### config.mk
export PLATFORM = asap7
export DESIGN_NAME = mem_init_seq
export DESIGN_NICKNAME = d
export VERILOG_FILES = /design/src/rtl/cnn_pkg.sv /design/src/rtl/mem_init_seq.sv
export SDC_FILE = /design/constraint.sdc
export NUM_CORES = 1
export LEC_CHECK = 0
export ABC_AREA = 1
export BUFFER_PORTS_ARGS = -buffer_cell BUFx2_ASAP7_75t_R
export CORE_MARGIN = 1
export CORE_UTILIZATION = 46
export CORNER = BC
export CTS_BUF_LIST = BUFx16f_ASAP7_75t_R
export CTS_CLUSTER_SIZE = 8
export DETAILED_ROUTE_END_ITERATION = 7
export PLACE_DENSITY = 0.88
export SYNTH_ARGS = -nofsm -noshare
export SYNTH_HDL_FRONTEND = slang
export SYNTH_SLANG_ARGS = --single-unit
### constraint.sdc
# times in ps, capacitances in fF
create_clock -name clk -period 170 [get_ports clk]
set_input_delay 17 -clock clk [delete_from_list [all_inputs] [get_ports clk]]
set_output_delay 17 -clock clk [all_outputs]
set_load 3 [all_outputs]
### src/rtl/cnn_pkg.sv
// rtl/cnn_pkg.sv - shared CNN accelerator types and constants
package cnn_pkg;

    // Memory initialisation sequencer states
    typedef enum logic [1:0] {
        INIT_CLEAR  = 2'd0,
        INIT_VERIFY = 2'd1,
        INIT_DONE   = 2'd2
    } init_state_t;

    // Default value written to every RAM word during initialisation
    localparam logic [15:0] INIT_FILL_DEFAULT = 16'h0000;

endpackage

### src/rtl/mem_init_seq.sv
// rtl/mem_init_seq.sv - post-reset RAM fill sequencer; optional read-back check under MEM_INIT_VERIFY_EN
module mem_init_seq
    import cnn_pkg::*;
#(
    parameter int                ADDR_W = 10,
    parameter int                DATA_W = 16,
    parameter int                DEPTH  = 1024,
    parameter logic [DATA_W-1:0] FILL   = DATA_W'(INIT_FILL_DEFAULT)
) (
    input  logic              clk,
    input  logic              rst,
    input  logic              init_req,
    output logic              mem_we,
    output logic              mem_re,
    output logic [ADDR_W-1:0] mem_addr,
    output logic [DATA_W-1:0] mem_wdata,
    input  logic [DATA_W-1:0] mem_rdata,
    output logic              busy,
    output logic              init_done,
    output logic              init_err
);

    // One extra bit so a full 2^ADDR_W sweep ends on DEPTH instead of wrapping to 0
    localparam logic [ADDR_W:0] END_CNT = (ADDR_W+1)'(DEPTH);
    localparam logic [ADDR_W:0] ONE_CNT = (ADDR_W+1)'(1);

    init_state_t     state;
    logic [ADDR_W:0] cnt;

`ifdef MEM_INIT_VERIFY_EN
    logic err_acc;
    logic rd_mismatch;

    // Read data on the bus belongs to the read issued on the previous edge
    assign rd_mismatch = (mem_rdata != FILL);
`else
    logic unused_rdata;

    assign unused_rdata = ^mem_rdata;
`endif

    // Sequencer FSM: address sweep, optional read-back, done/restart handling
    always_ff @(posedge clk) begin
        if (rst) begin
            state     <= INIT_CLEAR;
            cnt       <= '0;
            mem_we    <= 1'b0;
            mem_re    <= 1'b0;
            mem_addr  <= '0;
            mem_wdata <= FILL;
            busy      <= 1'b0;
            init_done <= 1'b0;
            init_err  <= 1'b0;
`ifdef MEM_INIT_VERIFY_EN
            err_acc   <= 1'b0;
`endif
        end else begin
            mem_wdata <= FILL;
            case (state)
                INIT_CLEAR: begin
                    if (cnt != END_CNT) begin
                        // Issue the write for the current count
                        mem_we   <= 1'b1;
                        busy     <= 1'b1;
                        mem_addr <= cnt[ADDR_W-1:0];
                        cnt      <= cnt + ONE_CNT;
                    end else begin
                        // Last write already issued on the previous edge
                        mem_we <= 1'b0;
`ifdef MEM_INIT_VERIFY_EN
                        // Start the read-back directly so no idle cycle is lost
                        mem_re   <= 1'b1;
                        mem_addr <= '0;
                        cnt      <= ONE_CNT;
                        busy     <= 1'b1;
                        err_acc  <= 1'b0;
                        state    <= INIT_VERIFY;
`else
                        busy      <= 1'b0;
                        init_done <= 1'b1;
                        cnt       <= '0;
                        state     <= INIT_DONE;
`endif
                    end
                end
`ifdef MEM_INIT_VERIFY_EN
                INIT_VERIFY: begin
                    if (cnt != END_CNT) begin
                        // Next read while checking the word returned for the previous one
                        mem_re   <= 1'b1;
                        mem_addr <= cnt[ADDR_W-1:0];
                        cnt      <= cnt + ONE_CNT;
                        err_acc  <= err_acc | rd_mismatch;
                    end else begin
                        // This edge samples the data of the final read
                        mem_re    <= 1'b0;
                        busy      <= 1'b0;
                        init_done <= 1'b1;
                        init_err  <= err_acc | rd_mismatch;
                        cnt       <= '0;
                        state     <= INIT_DONE;
                    end
                end
`endif
                INIT_DONE: begin
                    if (init_req) begin
                        // Restart takes effect on this very edge with the write to address 0
                        mem_we    <= 1'b1;
                        mem_re    <= 1'b0;
                        busy      <= 1'b1;
                        init_done <= 1'b0;
                        init_err  <= 1'b0;
                        mem_addr  <= '0;
                        cnt       <= ONE_CNT;
                        state     <= INIT_CLEAR;
`ifdef MEM_INIT_VERIFY_EN
                        err_acc   <= 1'b0;
`endif
                    end else begin
                        mem_we    <= 1'b0;
                        mem_re    <= 1'b0;
                        busy      <= 1'b0;
                        init_done <= 1'b1;
                    end
                end
                default: begin
                    // Unreachable encoding: fall back to a fresh sweep
                    mem_we    <= 1'b0;
                    mem_re    <= 1'b0;
                    busy      <= 1'b0;
                    init_done <= 1'b0;
                    init_err  <= 1'b0;
                    cnt       <= '0;
                    state     <= INIT_CLEAR;
                end
            endcase
        end
    end

endmodule

======== Yosys cells after proc, flatten, opt, wreduce, memory -nomap -nowiden ========
Cells that the tools add are included.
word-level totals
  output and inout port bits .............. 31
  input port bits ......................... 19
  bits in registers ....................... 26
  logic and storage cells ................. 35
cells by class
  reduce and logical (&&, ||, !) cells .... 5
  $add $sub $neg .......................... 1
  muxes and demuxes ....................... 17
  bitwise gates (word level) .............. 1
  equal/unequal tests ..................... 5
operators by type and width
  operator               count
  $mux 11                2
  $pmux 11 s2            1
  $mux 10                2
  $pmux 10 s2            1
  $add 11x1->11 const B  1
  $ne 11x11->1 const B   1
  $ne 2x2->1 const B     3
  $pmux 1 s2             3
  $mux 1                 5
  $mux 2                 2
  $pmux 2 s2             1
  $reduce_and 2->1       2
  $reduce_and 3->1       1
  $eq 2x2->1 const B     1
  $logic_not 2->1        1
  $reduce_bool 2->1      1
  $not 1->1              1

======== Logic depth before layout (Yosys ltp) ========
Gate-level depths: netlist (run 1).
  depth after elaboration ................. 3
  gate-level depth with buffers ........... 7
  depth with buffers taken out ............ 7

======== Least setup slack after synthesis (run 1) ========
Ideal clock, no wire load.
  kind .................................... reg2reg
  from .................................... register cnt[8]
  to ...................................... register mem_addr[1]
  path slack .............................. 1.6 ps
  stages on the path, launching flop included .. 6
  data required time ...................... 156.7 ps
  arrival time ............................ 155.0 ps
  cells stage by stage .................... DFFHQNx1 > INVx3 > OR3x1 > OAI21x1 > NAND2x2 > OAI22x1
on the way
  longest elaborated chain between the ends .. 3
RTL lines
  element                     line                text
  start, declared             mem_init_seq.sv:28  logic [ADDR_W:0] cnt;
  start signal, assigned      mem_init_seq.sv:66  cnt <= cnt + ONE_CNT;
  $ne 11x11->1                mem_init_seq.sv:61  if (cnt != END_CNT) begin
  $ne 2x2->1 (no line)        -
  $reduce_and 3->1 (no line)  -
  end signal, assigned        mem_init_seq.sv:65  mem_addr <= cnt[ADDR_W-1:0];
  end, declared               mem_init_seq.sv:15  output logic [ADDR_W-1:0] mem_addr,
No other way between the ends.
A chain may end at the register's enable or synchronous reset.

======== Worst setup path after layout (run 1) ========
  from .................................... register cnt[3]
  to ...................................... register mem_addr[0]
Same word-level chain as after synthesis.

==> results of run 1 <==
==> Yosys cell counts <==
library cell	instances	share of area, %
INVx1	26	5.9
DFFHQNx1	24	37
NAND2x1	23	10
BUFx2	21	8.0
NOR2x1	15	6.8
AOI21x1	7	4.3
OAI22x1	7	5.3
AND2x2	5	2.3
OA21x2	5	2.7
AND3x1	4	1.8
NAND3x1	4	3.3
AO21x1	3	1.4
AOI211x1	3	2.7
NAND2x2	3	2.3
INVx2	2	0.61
INVx3	2	0.76
OAI21x1	2	1.2
OR3x1	2	0.91
AND4x1	1	0.53
NOR3x1	1	0.84
OA211x2	1	0.61
OR2x2	1	0.46
TIELOx1	1	0.23
==> metrics by stage <==
| stage | cells | power (µW) | worst slack (ps) |
|---|---|---|---|
| 2_1_floorplan | 180 | 271 | 1.63 |
| 3_3_place_gp | 234 | 269 | 5.38 |
| 3_5_place_dp | 234 | 269 | 5.13 |
| 4_1_cts | 238 | 510 | 7.65 |
| 5_1_grt | 238 | 518 | 1.04 |
| 6_report | 238 | 508 | 8.07 |
==> final cells by class <==
type                       instances  area (µm²)
clock buffer                       3       0.962
fill                             200        16.8
multi-input combinational         87        9.20
tap                               46        1.34
tie                               18       0.787
inverter                          30        1.40
clock inverter                     1      0.0583
timing repair buffer              29        2.32
sequential                        24        7.00
==> power by group through the flow <==
stage	logic (µW)	clock network, µW	registers [µW]
floorplan	43.3	0	227
global placement	41.2	0	228
detailed placement	41.5	0	228
CTS	41.7	246	223
global route	44.0	252	222
finish	41.9	244	222
==> final timing paths <==
kind	slack [ps]	start	to
max reg2reg	8	cnt[3]$_SDFFE_PP0P_	mem_addr[0]$_SDFFE_PP0P_
max	8	cnt[3]$_SDFFE_PP0P_	mem_addr[0]$_SDFFE_PP0P_
min reg2reg	35	mem_addr[5]$_SDFFE_PP0P_	mem_addr[5]$_SDFFE_PP0P_
min	11	init_req	cnt[10]$_SDFFE_PP0P_
==> layer usage <==
layer  vias to the layer above  GRT usage (%)  routed length [µm]
M1                         528              -                   -
M2                         646           12.0                 122
M3                          55           12.3                 149
M4                          23           3.06                  29
M5                           0           1.83                  19
M6                           0              0                   0
M7                           -              0                   0
==> kinds of logic (layout without fill, tap and decap cells) <==
kind of cell / Yosys count / after routing / share of synthesized area [%]
simple gates: 59 / 59 / 29.8
buf+inv: 51 / 63 / 15.3
compound gates: 28 / 28 / 18.2
flops: 24 / 24 / 36.5
other cells: 1 / 18 / 0.228
==> state kept, by name (all words and copies together), names as in the netlist <==
| name | count |
|---|---|
| mem_addr | 10 |
| busy | 1 |
| init_done | 1 |
| cnt | 11 |
| state | 1 |
==> cells in the final DEF, fill, tap and decap left out <==
cell type / count
OAI21x1: 2
AND3x1: 4
OA21x2: 5
NAND3x1: 4
BUFx2: 15
AND4x1: 1
AND2x2: 5
OA211x2: 1
NAND2x1: 23
NOR2x1: 15
INVx3: 2
INVx1: 26
AOI21x1: 7
INVx2: 3
NOR3x1: 1
AO21x1: 3
TIELOx1: 18
BUFx3: 14
OR3x1: 2
AOI211x1: 3
OAI22x1: 7
BUFx16f: 3
OR2x2: 1
NAND2x2: 3
DFFHQNx1: 24
==> worst register-to-register path: cells and delay by family (launching register included) <==
kind / cells / stage delay [ps]
AND/OR/NAND/NOR: 4 / 48
flip-flops: 1 / 47
AO/OA/AOI/OAI: 2 / 35
buffers and inverters: 1 / 24
==> results.cfg, run 1 <==
[layout]
syn_to_final_growth_pct = 20.3
nets = 212
final_cell_area_um2 = 23.1
final_core_util_pct = 57.8
n_antenna_cell = 0
layout-drive-gt1-share_pct = 27.1

[clocking]
insertion_delay_ps = 29
cts_setup_buffers = 0
cts_tree = built
cts.repair.resized = 0
htreeDepth = 1
cts_buffers = 3
clock-sinks = 24
hold_buffers = 0
cts_root_buf = BUFx16f
path_clk_slew_ps = 9
cts_buffer_depth = 2

[power]
p_seq_share_pct = 43.8
power.leakage_uw = 0.0144
power.switching_uw = 113
p_sw_share_pct = 22.2
clockPowerShare_pct = 48.0
max-vdd-ir-drop_mv = 11.1
internal_power_uw = 395
cellPowerDensity_nw_per_um2 = 22000
pwr-share-comb_pct = 8.2

[worst_setup_path]
cp_top_family = simple AND/OR/NAND/NOR gates
path_cells = NAND2x1, NOR2x1, NAND2x1, OAI21x1, BUFx3, AO21x1, NOR2x1
critPathRequiredTime_ps = 191
critPathMaxStageDelay_ps = 47
endpoint_kind = flop
slowest_stage = DFFHQNx1
worstSetupStartpointType = flop
critPathMaxFanout = 4
crit_type = flop to flop
critPathBufInv = 1
crit_arrival_ps = 183
path_depth = 7
reg2regPathDepth = 7

[detailed_routing]
drcViolationCount = 0
ant_nets = 0
drt_pass1_iterations = 2
avgViaCountPerCell = 5.26
dr.first_iter.drc_count = 24
vias = 1252
drt-total-wl_um = 319
wl_per_cell_um = 1.34

[placed_design]
dpl_cell_area_um2 = 22.0
globalplace.congestion = 0.484
hpwl_um = 257
port_buffers = 15

[sta]
hold_violations = 0
worstMarginPinSlew_ps = 45.8
max_slew_margin_pct = 85.7
drv_slew = 0
setup_viol = 0
skew_ps = 1.62
period_needed_ps = 162
min_period_over_period_pct = 95.3
tns_ps = 0
grt_setup_unrepaired = no
whs_ps = 11.0
max_freq_ghz = 6.18

[synthesis]
synth_seq_cells = 24
synth_area_per_cell_um2 = 0.118
seq_area_frac_synth_pct = 36.5
synth_cells = 163
ys_warn_count = 1
synth_area_um2 = 19.2
synthDistinctLibCells = 23

[floorplanning]
ios = 50
die_area_um2 = 71.5
die_x_um = 8.46
rows = 23
die_h_um = 8.46
core_um2 = 39.9
start_util_pct = 48.0

[min_path]
hp-class = input port to flop
holdPathStages = 3

[run]
cap_violations = 0

[global_routing]
grt_max_degree = 14
grt-ovfl-total = 0
grt_pass1_wl_um = 529
grt_usage_pct = 5.99
grt_pass1_vias = 1232

[outcome]
status = finished clean
Note: power is estimated with default switching activity, not from simulation.
==> inputs of run 2 (changes only) <==
--- a/config.mk
+++ b/config.mk
@@ -5,10 +5,9 @@
 export SDC_FILE = /design/constraint.sdc
 export NUM_CORES = 1
 export LEC_CHECK = 0
-export ABC_AREA = 1
 export BUFFER_PORTS_ARGS = -buffer_cell BUFx2_ASAP7_75t_R
 export CORE_MARGIN = 1
-export CORE_UTILIZATION = 46
+export CORE_UTILIZATION = 45
 export CORNER = BC
 export CTS_BUF_LIST = BUFx16f_ASAP7_75t_R
 export CTS_CLUSTER_SIZE = 8
==> run 2 against run 1 <==
Clock power decreased by 3%. Clock skew is 0.20 ps lower. Synthesized cell count shrank 11%. Critical path type unchanged. Critical endpoint is now cnt[6]$_SDFFE_PP0P_. Largest power group unchanged. Highest routed layer unchanged.
==> results.cfg, run 2 <==
[layout]
largest_reg_flops = 11
nets = 197
syn_to_final_growth_pct = 22.8
layout_commonest_cell = DFFHQNx1
regMostFlops = cnt
final_cell_mix = DFFHQNx1, OR3x1, BUFx3, INVx1, TIELOx1
layout-drive-gt1-share_pct = 34.7
n_antenna_cell = 0
fillers = 185
top_regs = cnt (11), mem_addr (10)

[detailed_routing]
vias = 1211
dr.first_iter.drc_count = 33
drt-total-wl_um = 302
avgViaCountPerCell = 5.50
m4_length_um = 36
ant_nets = 0
m2_length_um = 111
m3_length_um = 143
drcViolationCount = 0
drt_pass1_iterations = 2
wl_per_cell_um = 1.37

[synthesis]
synth-main-ff-cell = DFFHQNx1
synth_area_per_cell_um2 = 0.122
yosysMostFrequentCell = DFFHQNx1
synth_area_um2 = 17.6
synth_area_leader_cell = DFFHQNx1
synthDistinctLibCells = 28
synth_cells = 145
async_flop_share_pct = 0
synth.top_cell.area_share_pct = 39.7
seq_area_frac_synth_pct = 39.7
ys_warn_count = 1
synthTopCellsByCount = DFFHQNx1, OR3x1, BUFx2
synth_seq_cells = 24
synthTopCellsByArea = DFFHQNx1, OR3x1, BUFx2

[floorplanning]
start_util_pct = 47.8
core_um2 = 36.9
rows = 22
die_area_um2 = 68.2
die_h_um = 8.26
die_x_um = 8.26
ios = 50

[placed_design]
globalplace.congestion = 0.480
port_buffers = 15
hpwl_um = 236
dp_slack_ps = -9.48

[clocking]
cts_buffers = 3
cts_root_buf = BUFx16f
clock-sinks = 24
hold_buffers = 0
cts_tree = built
htreeDepth = 1
cts_buffer_depth = 2
insertion_delay_ps = 29
path_clk_slew_ps = 8

[worst_setup_path]
path_cells = OR3x1, OR3x2, OR3x2, OA211x2, OA21x2
critPathMaxStageDelay_ps = 40
crit_type = flop to flop
crit_top_cell = OR3x2
endpoint_kind = flop
critPathMaxFanout = 4
crit_arrival_ps = 193
slowest_stage = DFFHQNx1
worstSetupStartpointType = flop
critPathRequiredTime_ps = 194

[outcome]
status = finished clean

[sta]
min_period_over_period_pct = 99.4
setup_viol = 0
hold_violations = 0
period_needed_ps = 169
max_slew_margin_pct = 86.7
drv_slew = 0
max_freq_ghz = 5.92
skew_ps = 1.42
worstMarginPinSlew_ps = 42.6
setup_slack_ps = 1.04
whs_ps = 4.10
grt_setup_unrepaired = yes

[power]
power_uw = 500
max-vdd-ir-drop_mv = 7.35
power.leakage_uw = 0.0146
cellPowerDensity_nw_per_um2 = 23100

[min_path]
hp-class = input port to flop

[global_routing]
grt_pass1_wl_um = 528
grt-ovfl-total = 0
grt_pass1_vias = 1228
grt_usage_pct = 6.18
grt_max_degree = 13

[run]
cap_violations = 0
==> run 2: path summary, 6_finish.rpt <==
kind / start / endpoint / slack (ps) / depth (start not counted)
worst max-delay path: cnt[1]$_SDFFE_PP0P_ / cnt[6]$_SDFFE_PP0P_ / 1 / 5
worst min-delay path: rst / cnt[0]$_SDFFE_PP0P_ / 4 / 2
worst max register to register: cnt[1]$_SDFFE_PP0P_ / cnt[6]$_SDFFE_PP0P_ / 1 / 5
worst min register to register: mem_addr[9]$_SDFFE_PP0P_ / mem_addr[9]$_SDFFE_PP0P_ / 44 / 2
==> run 2: what timing repair did <==
item,CTS,global route
endpoints found under the setup margin,11,13
resized for setup,0,1
setup buffers,5,0
pin swaps,2,8
==> run 2: through the flow <==
stage	utilization [%]	TNS (ps)	area [µm²]	instances
after floorplan	-	-126	18.5	162
final	58.7	0	21.7	220
after detailed placement	54.9	-67.5	20.3	212
after global routing	58.7	-23.7	21.7	220
after CTS	58.7	-0.636	21.7	220
after global placement	54.9	-32.5	20.3	212
==> run 2: critical path, delay by kind of cell (launching register included) <==
family,cells,cell delay (ps)
and+or+nand+nor,3,80
AOI/OAI and AO/OA,2,44
DFF,1,40
==> run 2: cell type report <==
class	count	area (µm²)	area share, %
well taps	44	1.28	5.92
flip-flops and latches	24	7.00	32.3
repair buffers	36	2.99	13.8
clock buffers	3	0.962	4.44
multi-input cells	76	7.80	36.0
inverters	19	0.846	3.90
tie cells	18	0.787	3.63
==> run 2: kinds of logic (layout without fill, tap and decap cells) <==
family | after synthesis | count (layout) | synth area share [%]
flip-flops | 24 | 24 | 39.7
buffers and inverters | 44 | 58 | 16.3
AND/OR/NAND/NOR | 55 | 55 | 30.1
other | 1 | 18 | 0.248
AO/OA/AOI/OAI | 20 | 20 | 12.8
XOR/XNOR | 1 | 1 | 0.909
==> run 2: power by group <==
part | total (µW) | internal, µW | switching (µW)
Clock | 236 | 161 | 74.7
Combinational | 42.7 | 16.1 | 26.6
Sequential | 221 | 219 | 2.27
Total | 500 | 397 | 104
==> run 2: layer usage <==
metal / vias up / part of all wire (%) / global-route usage [%]
M1: 502 / - / -
M2: 621 / 37 / 12.7
M3: 69 / 47 / 12.5
M4: 19 / 12 / 3.19
M5: 0 / 4.0 / 1.74
M6: 0 / 0 / 0
M7: - / 0 / 0
==> inputs of run 3 (changes only) <==
--- a/config.mk
+++ b/config.mk
@@ -13,6 +13,7 @@
 export CTS_CLUSTER_SIZE = 8
 export DETAILED_ROUTE_END_ITERATION = 7
 export PLACE_DENSITY = 0.88
+export SETUP_SLACK_MARGIN = 30.0
 export SYNTH_ARGS = -nofsm -noshare
 export SYNTH_HDL_FRONTEND = slang
 export SYNTH_SLANG_ARGS = --single-unit
==> run 3 against run 2 <==
The flow now finishes with violations (setup timing). Clock power up 4%. First-iteration DRC count down 67%. Sequential power about the same. Global-route usage up 0.82 points. Sequential cell count unchanged. Register-to-register slack worse by 3 ps. Largest cell class unchanged.
==> results.cfg, run 3 (synthesis results as in run 2) <==
[layout]
register_area_um2 = 7.00
layout_commonest_cell = DFFHQNx1
top_regs = cnt (11), mem_addr (10)
final_cell_mix = DFFHQNx1, OR3x1, BUFx3, TIELOx1, INVx1
multi_input_area_um2 = 8.25
n_antenna_cell = 0
layout-drive-gt1-share_pct = 38.7
fillers = 172
syn_to_final_growth_pct = 28.3
nets = 201
final_core_util_pct = 61.3
largest_reg_flops = 11
regMostFlops = cnt

[power]
cellPowerDensity_nw_per_um2 = 22500
power.leakage_uw = 0.0158
max-vdd-ir-drop_mv = 8.30

[outcome]
failed_checks = setup timing
status = finished with violations

[global_routing]
grt_usage_pct = 7.00
grt_max_degree = 14
grt_pass1_wl_um = 595
grt_pass1_vias = 1262
grt-ovfl-total = 0

[sta]
worstMarginPinSlew_ps = 42.9
grt_setup_unrepaired = yes
setup_viol = 3
period_needed_ps = 172
max_slew_margin_pct = 86.6
max_freq_ghz = 5.81
min_period_over_period_pct = 101
skew_ps = 2.52
setup_slack_ps = -1.99
hold_violations = 0
tns_ps = -2.95
drv_slew = 0

[detailed_routing]
wl_per_cell_um = 1.68
drt_pass1_iterations = 3
drt-total-wl_um = 377
dr.first_iter.drc_count = 11
vias = 1328
ant_nets = 0
drcViolationCount = 0
avgViaCountPerCell = 5.90

[worst_setup_path]
critPathRequiredTime_ps = 190
endpoint_kind = flop
crit_arrival_ps = 192
crit_type = flop to flop
worstSetupStartpointType = flop
critPathMaxFanout = 3

[floorplanning]
die_area_um2 = 68.2
die_h_um = 8.26
die_x_um = 8.26
core_um2 = 36.9
rows = 22
start_util_pct = 47.8
ios = 50

[placed_design]
hpwl_um = 237
port_buffers = 15
dp_slack_ps = -12.8
globalplace.congestion = 0.491

[run]
cap_violations = 0

[clocking]
path_clk_slew_ps = 10
cts_tree = built
insertion_delay_ps = 30
cts_root_buf = BUFx16f
hold_buffers = 0
cts_buffer_depth = 2
clock-sinks = 24
htreeDepth = 1
cts_buffers = 3

[min_path]
hp-class = input port to flop
==> run 3: changes by cell type in the layout (fill, tap and decap cells not counted), sizes merged <==
cell / previous run / this run
AO21: 3 / 4
INV: 19 / 20
BUF: 39 / 42
==> run 3: worst max-delay path: stages (launching register included) <==
cell	delay (ps)
DFFHQNx1	41
OR3x1	27
OR3x2	26
BUFx3	16
OR3x2	22
AO221x1	22
INVx1	7
==> run 3: path summary, 6_finish.rpt <==
check             slack, ps                startpoint  depth (start not counted)                       end
setup reg to reg         -2       cnt[2]$_SDFFE_PP0P_                          6       cnt[9]$_SDFFE_PP0P_
setup / recovery         -2       cnt[2]$_SDFFE_PP0P_                          6       cnt[9]$_SDFFE_PP0P_
hold reg to reg          44  mem_addr[9]$_SDFFE_PP0P_                          2  mem_addr[9]$_SDFFE_PP0P_
hold / removal            8                       rst                          2       cnt[8]$_SDFFE_PP0P_
==> run 3: area by class of cell <==
cell class	count	area share [%]
multi-input combinational	77	36.5
tie	18	3.48
clock buffer	3	4.25
sequential	24	30.9
tap	44	5.67
clock inverter	1	0.258
inverter	19	3.80
timing repair buffer	39	15.1
==> run 3: per-stage QoR <==
stage / hold slack, ps / cells / instance area, µm² / power (µW)
6_report: 8.21 / 225 / 22.6 / 508
3_3_place_gp: 36.3 / 210 / 20.1 / 265
5_1_grt: 10.6 / 225 / 22.6 / 515
2_1_floorplan: 33.7 / 162 / 18.5 / 268
4_1_cts: 8.22 / 223 / 22.4 / 508
3_5_place_dp: 37.8 / 210 / 20.1 / 265
==> run 3: repair_timing <==
item / 4_1_cts / 5_1_grt
endpoints found under the setup margin: 24 / 24
setup buffers: 7 / 1
gates resized for setup: 11 / 2
gates cloned: 2 / 1
pin swaps: 10 / 10
==> run 3: metal layers <==
layer  routed length, µm  global-route usage (%)  part of all wire [%]  vias up
M1                     -                       -                     -      513
M5                    13                    1.16                   3.4        0
M7                     0                       0                     0        -
M3                   190                    14.9                    50       94
M4                    51                    4.05                    14       20
M2                   122                    13.8                    32      701
M6                     0                       0                     0        0
==> run 3: report_power, final <==
group,switching [µW],internal [µW]
Combinational,27.3,14.4
Sequential,2.35,218
Clock,82.6,163
